$ cat src/rtl/piso_pkg.sv
// Shared types and helpers for the parallel-in serial-out frame transmitter.
package piso_pkg;

  typedef enum logic [2:0] {
    StIdle,
    StStart,
    StData,
    StParity,
    StStop
  } tx_state_e;

  function automatic int unsigned frame_len(input int unsigned data_w,
                                            input int unsigned parity_en,
                                            input int unsigned stop_bits);
    return 1 + data_w + parity_en + stop_bits;
  endfunction

endpackage

$ cat src/rtl/piso_shift_core.sv
// Loadable payload shift register; presents the next line bit at ser_out.
module piso_shift_core #(
  parameter int unsigned WIDTH     = 8,
  parameter int unsigned MSB_FIRST = 0
) (
  input  logic             SRclk,
  input  logic             reset,
  input  logic             load,
  input  logic             shift,
  input  logic [WIDTH-1:0] load_data,
  output logic             ser_out
);

  logic [WIDTH-1:0] sr_q, sr_d;

  always_comb begin
    sr_d = sr_q;
    if (load) begin
      sr_d = load_data;
    end else if (shift) begin
      if (MSB_FIRST != 0) begin
        sr_d = {sr_q[WIDTH-2:0], 1'b0};
      end else begin
        sr_d = {1'b0, sr_q[WIDTH-1:1]};
      end
    end
  end

  always_ff @(posedge SRclk or posedge reset) begin
    if (reset) begin
      sr_q <= '0;
    end else begin
      sr_q <= sr_d;
    end
  end

  assign ser_out = (MSB_FIRST != 0) ? sr_q[WIDTH-1] : sr_q[0];

endmodule

$ cat src/rtl/piso_frame_tx.sv
// Framed serial transmitter: one-entry holding buffer, frame FSM and parity around a shift core.
module piso_frame_tx #(
  parameter int unsigned DATA_W     = 8,
  parameter int unsigned PARITY_EN  = 0,
  parameter int unsigned PARITY_ODD = 0,
  parameter int unsigned STOP_BITS  = 1,
  parameter int unsigned MSB_FIRST  = 0
) (
  input  logic              SRclk,
  input  logic              reset,
  input  logic [DATA_W-1:0] data_in,
  input  logic              in_valid,
  output logic              in_ready,
  output logic              data_out,
  output logic              busy,
  output logic              tx_done
);
  import piso_pkg::*;

  localparam int unsigned FrameLen = frame_len(DATA_W, PARITY_EN, STOP_BITS);
  localparam int unsigned CntW     = $clog2(DATA_W + 1);
  localparam int unsigned PosW     = $clog2(FrameLen);

  tx_state_e        state_q, state_d;
  logic [DATA_W-1:0] buf_q, buf_d;
  logic             buf_full_q, buf_full_d;
  logic             par_q, par_d;
  logic [CntW-1:0]  bit_cnt_q, bit_cnt_d;
  logic [PosW-1:0]  pos_q, pos_d;
  logic             data_out_q, data_out_d;
  logic             tx_done_q, tx_done_d;
  logic             load, shift, ser, start_frame;

  piso_shift_core #(
    .WIDTH    (DATA_W),
    .MSB_FIRST(MSB_FIRST)
  ) u_shift (
    .SRclk    (SRclk),
    .reset    (reset),
    .load     (load),
    .shift    (shift),
    .load_data(buf_q),
    .ser_out  (ser)
  );

  always_comb begin
    state_d     = state_q;
    buf_d       = buf_q;
    buf_full_d  = buf_full_q;
    par_d       = par_q;
    bit_cnt_d   = bit_cnt_q;
    pos_d       = pos_q;
    data_out_d  = data_out_q;
    tx_done_d   = 1'b0;
    load        = 1'b0;
    shift       = 1'b0;
    start_frame = 1'b0;

    if (in_valid && !buf_full_q) begin
      buf_d      = data_in;
      buf_full_d = 1'b1;
    end

    unique case (state_q)
      StIdle: begin
        data_out_d  = 1'b1;
        start_frame = buf_full_q;
      end
      StStart: begin
        state_d    = StData;
        data_out_d = ser;
        shift      = 1'b1;
        bit_cnt_d  = '0;
        pos_d      = pos_q + 1'b1;
      end
      StData: begin
        pos_d = pos_q + 1'b1;
        if (bit_cnt_q == CntW'(DATA_W - 1)) begin
          if (PARITY_EN != 0) begin
            state_d    = StParity;
            data_out_d = par_q;
          end else begin
            state_d    = StStop;
            data_out_d = 1'b1;
          end
        end else begin
          bit_cnt_d  = bit_cnt_q + 1'b1;
          data_out_d = ser;
          shift      = 1'b1;
        end
      end
      StParity: begin
        state_d    = StStop;
        data_out_d = 1'b1;
        pos_d      = pos_q + 1'b1;
      end
      StStop: begin
        data_out_d = 1'b1;
        if (pos_q == PosW'(FrameLen - 1)) begin
          tx_done_d   = 1'b1;
          state_d     = StIdle;
          start_frame = buf_full_q;
        end else begin
          pos_d = pos_q + 1'b1;
        end
      end
      default: begin
        state_d    = StIdle;
        data_out_d = 1'b1;
      end
    endcase

    // Buffer full at idle or final stop: chain straight into the next start bit.
    if (start_frame) begin
      load       = 1'b1;
      buf_full_d = 1'b0;
      par_d      = (^buf_q) ^ (PARITY_ODD != 0);
      state_d    = StStart;
      data_out_d = 1'b0;
      bit_cnt_d  = '0;
      pos_d      = '0;
    end
  end

  always_ff @(posedge SRclk or posedge reset) begin
    if (reset) begin
      state_q    <= StIdle;
      buf_q      <= '0;
      buf_full_q <= 1'b0;
      par_q      <= 1'b0;
      bit_cnt_q  <= '0;
      pos_q      <= '0;
      data_out_q <= 1'b1;
      tx_done_q  <= 1'b0;
    end else begin
      state_q    <= state_d;
      buf_q      <= buf_d;
      buf_full_q <= buf_full_d;
      par_q      <= par_d;
      bit_cnt_q  <= bit_cnt_d;
      pos_q      <= pos_d;
      data_out_q <= data_out_d;
      tx_done_q  <= tx_done_d;
    end
  end

  assign in_ready = ~buf_full_q;
  assign busy     = (state_q != StIdle);
  assign data_out = data_out_q;
  assign tx_done  = tx_done_q;

endmodule

$ cat config.mk
export PLATFORM = asap7
export DESIGN_NAME = piso_frame_tx
export DESIGN_NICKNAME = d
export VERILOG_FILES = /design/src/rtl/piso_pkg.sv /design/src/rtl/piso_shift_core.sv /design/src/rtl/piso_frame_tx.sv
export SDC_FILE = /design/constraint.sdc
export NUM_CORES = 1
export LEC_CHECK = 0
export BUFFER_PORTS_ARGS = -buffer_cell BUFx3_ASAP7_75t_R
export CORE_MARGIN = 0.75
export CORE_UTILIZATION = 30
export CORNER = TC
export CTS_BUF_LIST = BUFx2_ASAP7_75t_R
export CTS_CLUSTER_SIZE = 24
export DETAILED_ROUTE_END_ITERATION = 12
export GPL_ROUTABILITY_DRIVEN = 0
export PLACE_DENSITY = 0.46
export SYNTH_ARGS = -nofsm -noshare
export SYNTH_HDL_FRONTEND = slang
export SYNTH_SLANG_ARGS = --single-unit
$ cat constraint.sdc
# times in ps, capacitances in fF
create_clock -name SRclk -period 320 [get_ports SRclk]
set_input_delay 48 -clock SRclk [delete_from_list [all_inputs] [get_ports SRclk]]
set_output_delay 48 -clock SRclk [all_outputs]
set_load 5 [all_outputs]
# [After elaboration in Yosys (flattened, before gate mapping)]
# Cells that the tools add are included.
[word_totals] regBits=30 latchBits=0 ramBits=0 rom_bits=0 input_bits=11 output_inout_bits=4 wordCells=58 memories=0
[op_classes] add_sub_neg=2 mul=0 div_mod_pow=0 magnitude_cmp=0 n_eq_ne=11 n_shift=0 mux=24 bitwise_logic=1 reduce_logical=12
[ops] cell="$mux W4" n=4
[ops] cell="$mux W8" n=2
[ops] cell="$pmux W4 S2" n=2
[ops] cell="$pmux W3 S5" n=1
[ops] cell="$ne A3 B3 Y1 const B" n=4
[ops] cell="$mux W1" n=9
[ops] cell="$mux W3" n=3
[ops] cell="$reduce_bool A3 Y1" n=3
[ops] cell="$add A4 B1 Y4 const B" n=2
[ops] cell="$eq A3 B2 Y1 const B" n=2
[ops] cell="$pmux W1 S2" n=3
[ops] cell="$eq A4 B3 Y1 const B" n=1
[ops] cell="$eq A4 B4 Y1 const B" n=1
[ops] cell="$reduce_and A2 Y1" n=2
[ops] cell="$reduce_bool A2 Y1" n=2
[ops] cell="$eq A3 B1 Y1 const B" n=1
[ops] cell="$eq A3 B3 Y1 const B" n=1
[ops] cell="$logic_not A3 Y1" n=1
[ops] cell="$reduce_and A3 Y1" n=1
[ops] cell="$reduce_or A3 Y1" n=1
[ops] cell="$ne A2 B2 Y1 const B" n=1
[ops] cell="$logic_and A1 B1 Y1" n=1
[ops] cell="$logic_not A1 Y1" n=1
[ops] cell="$not A1 Y1" n=1

# [Depth between registers and ports, before layout]
[logic_depth] ltp_word=5 ltp_mapped=6 ltp_nobuf=5

# [Cells and area by module]
# Synthesis repeated with hierarchy kept, for this count alone.
[hier_totals] hier_cells=162 hier_area_um2=23.036
[by_module_without_submodules] module="piso_frame_tx" instances=1 cells_each=119 area_each_um2=16.854 seq_area_each_um2=8.340
[by_module_without_submodules] module="piso_shift_core" instances=1 cells_each=43 area_each_um2=6.182 seq_area_each_um2=3.033

# [Worst setup path after synthesis]
# No wires, ideal clock.
[synth_path] path_type="reg2reg" from="register buf_full_q" to="register bit_cnt_q[1]" setup_ps=18.9 arrival_time_ps=221.9 required_ps=301.1 path_slack_ps=79.2 stages_incl_launch_ff=6 path_buffers=1 synth_period_minus_slack_ps=240.8 path_cell_list="DFFASRHQNx1 INVx1 NAND2x1 BUFx2 OA21x2 AO211x2"
[synth_between] elab_chain_len=4 word_cells_on_any_way=6 cone_classes="eq/ne: 1; mux: 3; reduce/logical: 2"
[synth_lines] element="start, declared" line_no="piso_frame_tx.sv:26" text="logic buf_full_q, buf_full_d;"
[synth_lines] element="start signal, assigned" line_no="piso_frame_tx.sv:138" text="buf_full_q <= buf_full_d;"
[synth_lines] element="$mux W1" line_no="piso_frame_tx.sv:99" text="if (pos_q == PosW'(FrameLen - 1)) begin"
[synth_lines] element="$pmux W1 S2 (*)" line_no="piso_frame_tx.sv:64" text="unique case (state_q)"
[synth_lines] element="$ne A3 B3 Y1 (no line) / $reduce_bool A3 Y1 (equally long branches)"
[synth_lines] element="$reduce_and A2 Y1 (no line)"
[synth_lines] element="end signal, assigned" line_no="piso_frame_tx.sv:140" text="bit_cnt_q <= bit_cnt_d;"
[synth_lines] element="end, declared" line_no="piso_frame_tx.sv:28" text="logic [CntW-1:0] bit_cnt_q, bit_cnt_d;"
# Mark *: on every way between the ends. The rest lies on a longest branch, timed or not.
# A chain may end at the register's enable or synchronous reset.

# [Worst setup path after layout]
[layout_path] from="register state_q[1]" to="register u_shift.sr_q[2]"
[layout_between] elab_chain_len=4 word_cells_on_any_way=9 cone_classes="eq/ne: 3; mux: 4; reduce/logical: 2"
[layout_lines] element="start, declared" line_no="piso_frame_tx.sv:24" text="tx_state_e state_q, state_d;"
[layout_lines] element="start signal, assigned" line_no="piso_frame_tx.sv:127" text="state_q <= StIdle;"
[layout_lines] element="start signal, assigned" line_no="piso_frame_tx.sv:136" text="state_q <= state_d;"
[layout_lines] element="$eq A3 B3 Y1 / $logic_not A3 Y1 (equally long branches)" line_no="piso_frame_tx.sv:64"
[layout_lines] element="$pmux W1 S2" line_no="piso_frame_tx.sv:64"
[layout_lines] element="$mux W1" line_no="piso_frame_tx.sv:114" text="if (start_frame) begin"
[layout_lines] element="$mux W8 / $reduce_bool A2 Y1 (equally long branches)"
[layout_lines] element="end signal, assigned" line_no="piso_shift_core.sv:33" text="sr_q <= sr_d;"
[layout_lines] element="end, declared" line_no="piso_shift_core.sv:14" text="logic [WIDTH-1:0] sr_q, sr_d;"
# Parallel ways exist; a longest one is shown, timed or not.

==> implementation parameters <==
Parameter                              Value

STA
  Min Tclk post-route    270 ps
  Max_slew headroom    0.549
  Setup violations, final    0
  Total count of hold-check failures in the final report    0
  Max Transition Viols Final    0
  Final period util    0.843
  Setup total negative slack    0 ps
  Worst Max-Slew Pin Slew    144 ps
  Skew final    3.76 ps
  Highest clock rate    3710 MHz
  Unrepaired setup endpoints after global routing    false

Min path
  Worst hold path type    primary input to asynchronous set/reset pin

Finish
  Area growth syn-to-layout    17.3%
  Share of cells above drive strength 1    0.361
  Number of non-filler instances in the completed layout    258
  Antenna diodes    0
  NumNets Final    205
  Fill cells    383

CTS
  Reg clk slew, reported paths    29 ps
  Clock tree from TritonCTS    done
  H-tree depth reported by CTS    2
  Number of instances resized during post-cts repair    0
  Total clock sinks    30
  Clk buf depth    2
  Number of buffers added by the clock tree synthesis step    5
  Clock network latency to the later pin of the worst-skew pair    50 ps
  Number of hold buffers added after cts    0
  Post-CTS setup-driven buffer insertion count    0
  Root cell of the clock tree    BUFx2_ASAP7_75t_R

Die
  Area enclosed by the die boundary    109 µm²
  Die X-Extent    10.5 µm
  I/O pin total    15
  Initial cell density of the core    0.312
  Chip height    10.5 µm
  Core area    77.0 µm²
  Std cell rows    32

Critical path
  Critical path capture point type    register
  Critical path buffer and inverter count    1
  Max stage delay on crit path    79 ps
  Critical Path Start Type    register
  Top fanout value on the critical path    13
  Required time at the worst-slack endpoint    350 ps
  Crit path max-delay family    simple AND/OR/NAND/NOR gates
  Slowest-stage cell, CP    DFFASRHQNx1_ASAP7_75t_R
  Critical path arrival    300 ps
  Cell Chain, Critical Path    AND2x4, NAND2x1, OR2x6, INVx6, AOI221x1
  Category of the critical setup timing path    register to register

Pwr
  Pleak    17.6 nW
  Gate power share    0.525
  Portion of total power attributed to sequential cells    0.377
  IR drop worst, VDD    3.17 mV
  Power spent charging and discharging nets    0.243 mW
  Clock share of power    0.098
  Overall power after layout    0.578 mW
  Internal    0.335 mW
  Cell area power density    20500 nW/µm²
  Switching Share    0.420

Route
  Via count    1502
  Remaining DRCs    0
  Initial DRC Count    14
  Number of search-and-repair iterations in the first detailed-routing pass    3
  Mean number of vias per cell    5.82
  Wirelength per Cell    1.56 µm
  Detail Route Antenna Nets    0
  Overall routed net length    403 µm

Yosys
  Synthesized area    24.0 µm²
  Synth Flop Type    DFFASRHQNx1_ASAP7_75t_R
  Yosys warnings    1
  Number of distinct standard cells referenced by the synthesized netlist    31
  Share of synthesized area occupied by flip-flops and latches    0.473
  Async set-reset flop share out of synthesis    1.00
  FF+latch count, synth    30
  Cells after synthesis    149
  Synthesized area divided by synthesized cell count    0.161 µm²

Global route
  Pin count of the biggest net entering global routing    21
  Aggregate global routing overflow    0
  Wire length of the first global-routing pass    686 µm
  Vias in the first global route    1447
  Overall track demand over capacity in global routing    0.0490

Run status
  Result of the run    finished, final reports clean

Placement
  Post-placement cell count    251
  PortBufs    14
  HPWL after DPL    288 µm

Flow run
  Max-cap violations    0
## power by group through the flow
stage	combinational [mW]	clock, mW	sequential (mW)
6_report	0.303	0.0568	0.218
5_1_grt	0.320	0.0626	0.222
4_1_cts	0.305	0.0594	0.218
3_5_place_dp	0.304	0	0.222
3_3_place_gp	0.302	0	0.222
2_1_floorplan	0.292	0	0.215
## cell usage in the layout, fill, tap and decap left out
master	count
DFFASRHQNx1_ASAP7_75t_R	30
AO31x2_ASAP7_75t_R	1
BUFx3_ASAP7_75t_R	16
OR3x1_ASAP7_75t_R	3
INVx1_ASAP7_75t_R	16
BUFx2_ASAP7_75t_R	5
AOI21x1_ASAP7_75t_R	3
INVx2_ASAP7_75t_R	1
XNOR2x2_ASAP7_75t_R	2
OA211x2_ASAP7_75t_R	3
AND4x1_ASAP7_75t_R	4
OA21x2_ASAP7_75t_R	28
AND3x4_ASAP7_75t_R	1
AND2x4_ASAP7_75t_R	1
OR5x1_ASAP7_75t_R	1
AO211x2_ASAP7_75t_R	2
NOR2x1_ASAP7_75t_R	3
AO21x1_ASAP7_75t_R	1
AND2x2_ASAP7_75t_R	3
BUFx6f_ASAP7_75t_R	1
AO32x1_ASAP7_75t_R	1
XOR2x2_ASAP7_75t_R	1
OAI21x1_ASAP7_75t_R	1
INVx6_ASAP7_75t_R	1
TIEHIx1_ASAP7_75t_R	30
NOR2x2_ASAP7_75t_R	1
OR2x6_ASAP7_75t_R	1
AND3x1_ASAP7_75t_R	7
NAND2x1_ASAP7_75t_R	14
AOI221x1_ASAP7_75t_R	7
AO32x2_ASAP7_75t_R	1
AOI22x1_ASAP7_75t_R	1
OR4x1_ASAP7_75t_R	2
INVx3_ASAP7_75t_R	1
## layer usage
metal / routed length [µm] / global-route usage / up-vias
M7: 0 / 0 / -
M6: 0 / 0 / 0
M5: 7 / 0.0142 / 0
M4: 22 / 0.0187 / 10
M3: 202 / 0.0999 / 58
M2: 171 / 0.106 / 855
M1: - / - / 579
## synth_stat cells (2+ instances only)
| cell | number | area share |
|---|---|---|
| BUFx2_ASAP7_75t_R | 2 | 0.0061 |
| AND2x2_ASAP7_75t_R | 3 | 0.011 |
| DFFASRHQNx1_ASAP7_75t_R | 30 | 0.47 |
| AO211x2_ASAP7_75t_R | 2 | 0.019 |
| AND3x1_ASAP7_75t_R | 7 | 0.025 |
| OR4x1_ASAP7_75t_R | 2 | 0.0085 |
| INVx1_ASAP7_75t_R | 16 | 0.029 |
| BUFx6f_ASAP7_75t_R | 6 | 0.036 |
| OA21x2_ASAP7_75t_R | 28 | 0.12 |
| AOI21x1_ASAP7_75t_R | 3 | 0.015 |
| NOR2x1_ASAP7_75t_R | 3 | 0.011 |
| OR3x1_ASAP7_75t_R | 3 | 0.011 |
| AOI221x1_ASAP7_75t_R | 7 | 0.059 |
| NAND2x1_ASAP7_75t_R | 14 | 0.051 |
| AND4x1_ASAP7_75t_R | 4 | 0.017 |
| XNOR2x2_ASAP7_75t_R | 2 | 0.013 |
| OA211x2_ASAP7_75t_R | 3 | 0.015 |
## worst register-to-register path, stage by stage (launching register included)
cell                     delay (ps)
DFFASRHQNx1_ASAP7_75t_R          79
AND2x4_ASAP7_75t_R               38
NAND2x1_ASAP7_75t_R              53
OR2x6_ASAP7_75t_R                46
INVx6_ASAP7_75t_R                13
AOI221x1_ASAP7_75t_R             22
## stage by stage
step	util	setup slack (ps)	hold slack (ps)	instance area (µm²)
floorplan	-	79.2	56.1	25.3
finish	0.366	50.1	10.7	28.2
detailed placement	0.360	53.8	59.5	27.7
global placement	0.360	54.6	60.0	27.7
global route	0.366	40.2	8.00	28.2
CTS	0.366	50.6	9.38	28.2
## logic make-up after synthesis
logic type      share of synthesized area
flops                               0.473
simple gates                        0.167
compound gates                      0.261
buf+inv                            0.0764
other cells                       0.00182
xor+xnor                           0.0200
## final timing paths
path                                        startpoint                          end  slack [ps]  cells after the start
min in group SRclk                          data_in[2]         buf_q[2]$_DFFE_PP0P_          14                      2
hold reg to reg            u_shift.sr_q[0]$_DFFE_PP0P_           data_out$_DFF_PP1_          58                      1
hold / removal                                   reset         buf_q[6]$_DFFE_PP0P_          11                      2
setup / recovery                state_q[1]$_DFFE_PP0P_  u_shift.sr_q[2]$_DFFE_PP0P_          50                      5
max in group asynchronous                        reset           data_out$_DFF_PP1_         220                      3
setup reg to reg                state_q[1]$_DFFE_PP0P_  u_shift.sr_q[2]$_DFFE_PP0P_          50                      5
## cell type report
| cell class | instances | area, µm² | area share |
|---|---|---|---|
| inverters | 17 | 0.816 | 0.0290 |
| well taps | 64 | 1.87 | 0.0662 |
| clock buffers | 5 | 0.365 | 0.0129 |
| repair buffers | 17 | 1.55 | 0.0548 |
| tie cells | 30 | 1.31 | 0.0465 |
| flip-flops and latches | 30 | 11.4 | 0.403 |
| multi-input cells | 93 | 10.8 | 0.383 |
| clock inverters | 2 | 0.131 | 0.00465 |
## flip-flops by register name, indices dropped and copies added, names as in the netlist
register and cells:
tx_done 1, state_q 3, buf_q 8, u_shift.sr_q 8, data_out 1, buf_full_q 1
bit_cnt_q 4, pos_q 4
No activity file was read; power rests on OpenSTA's default activity.
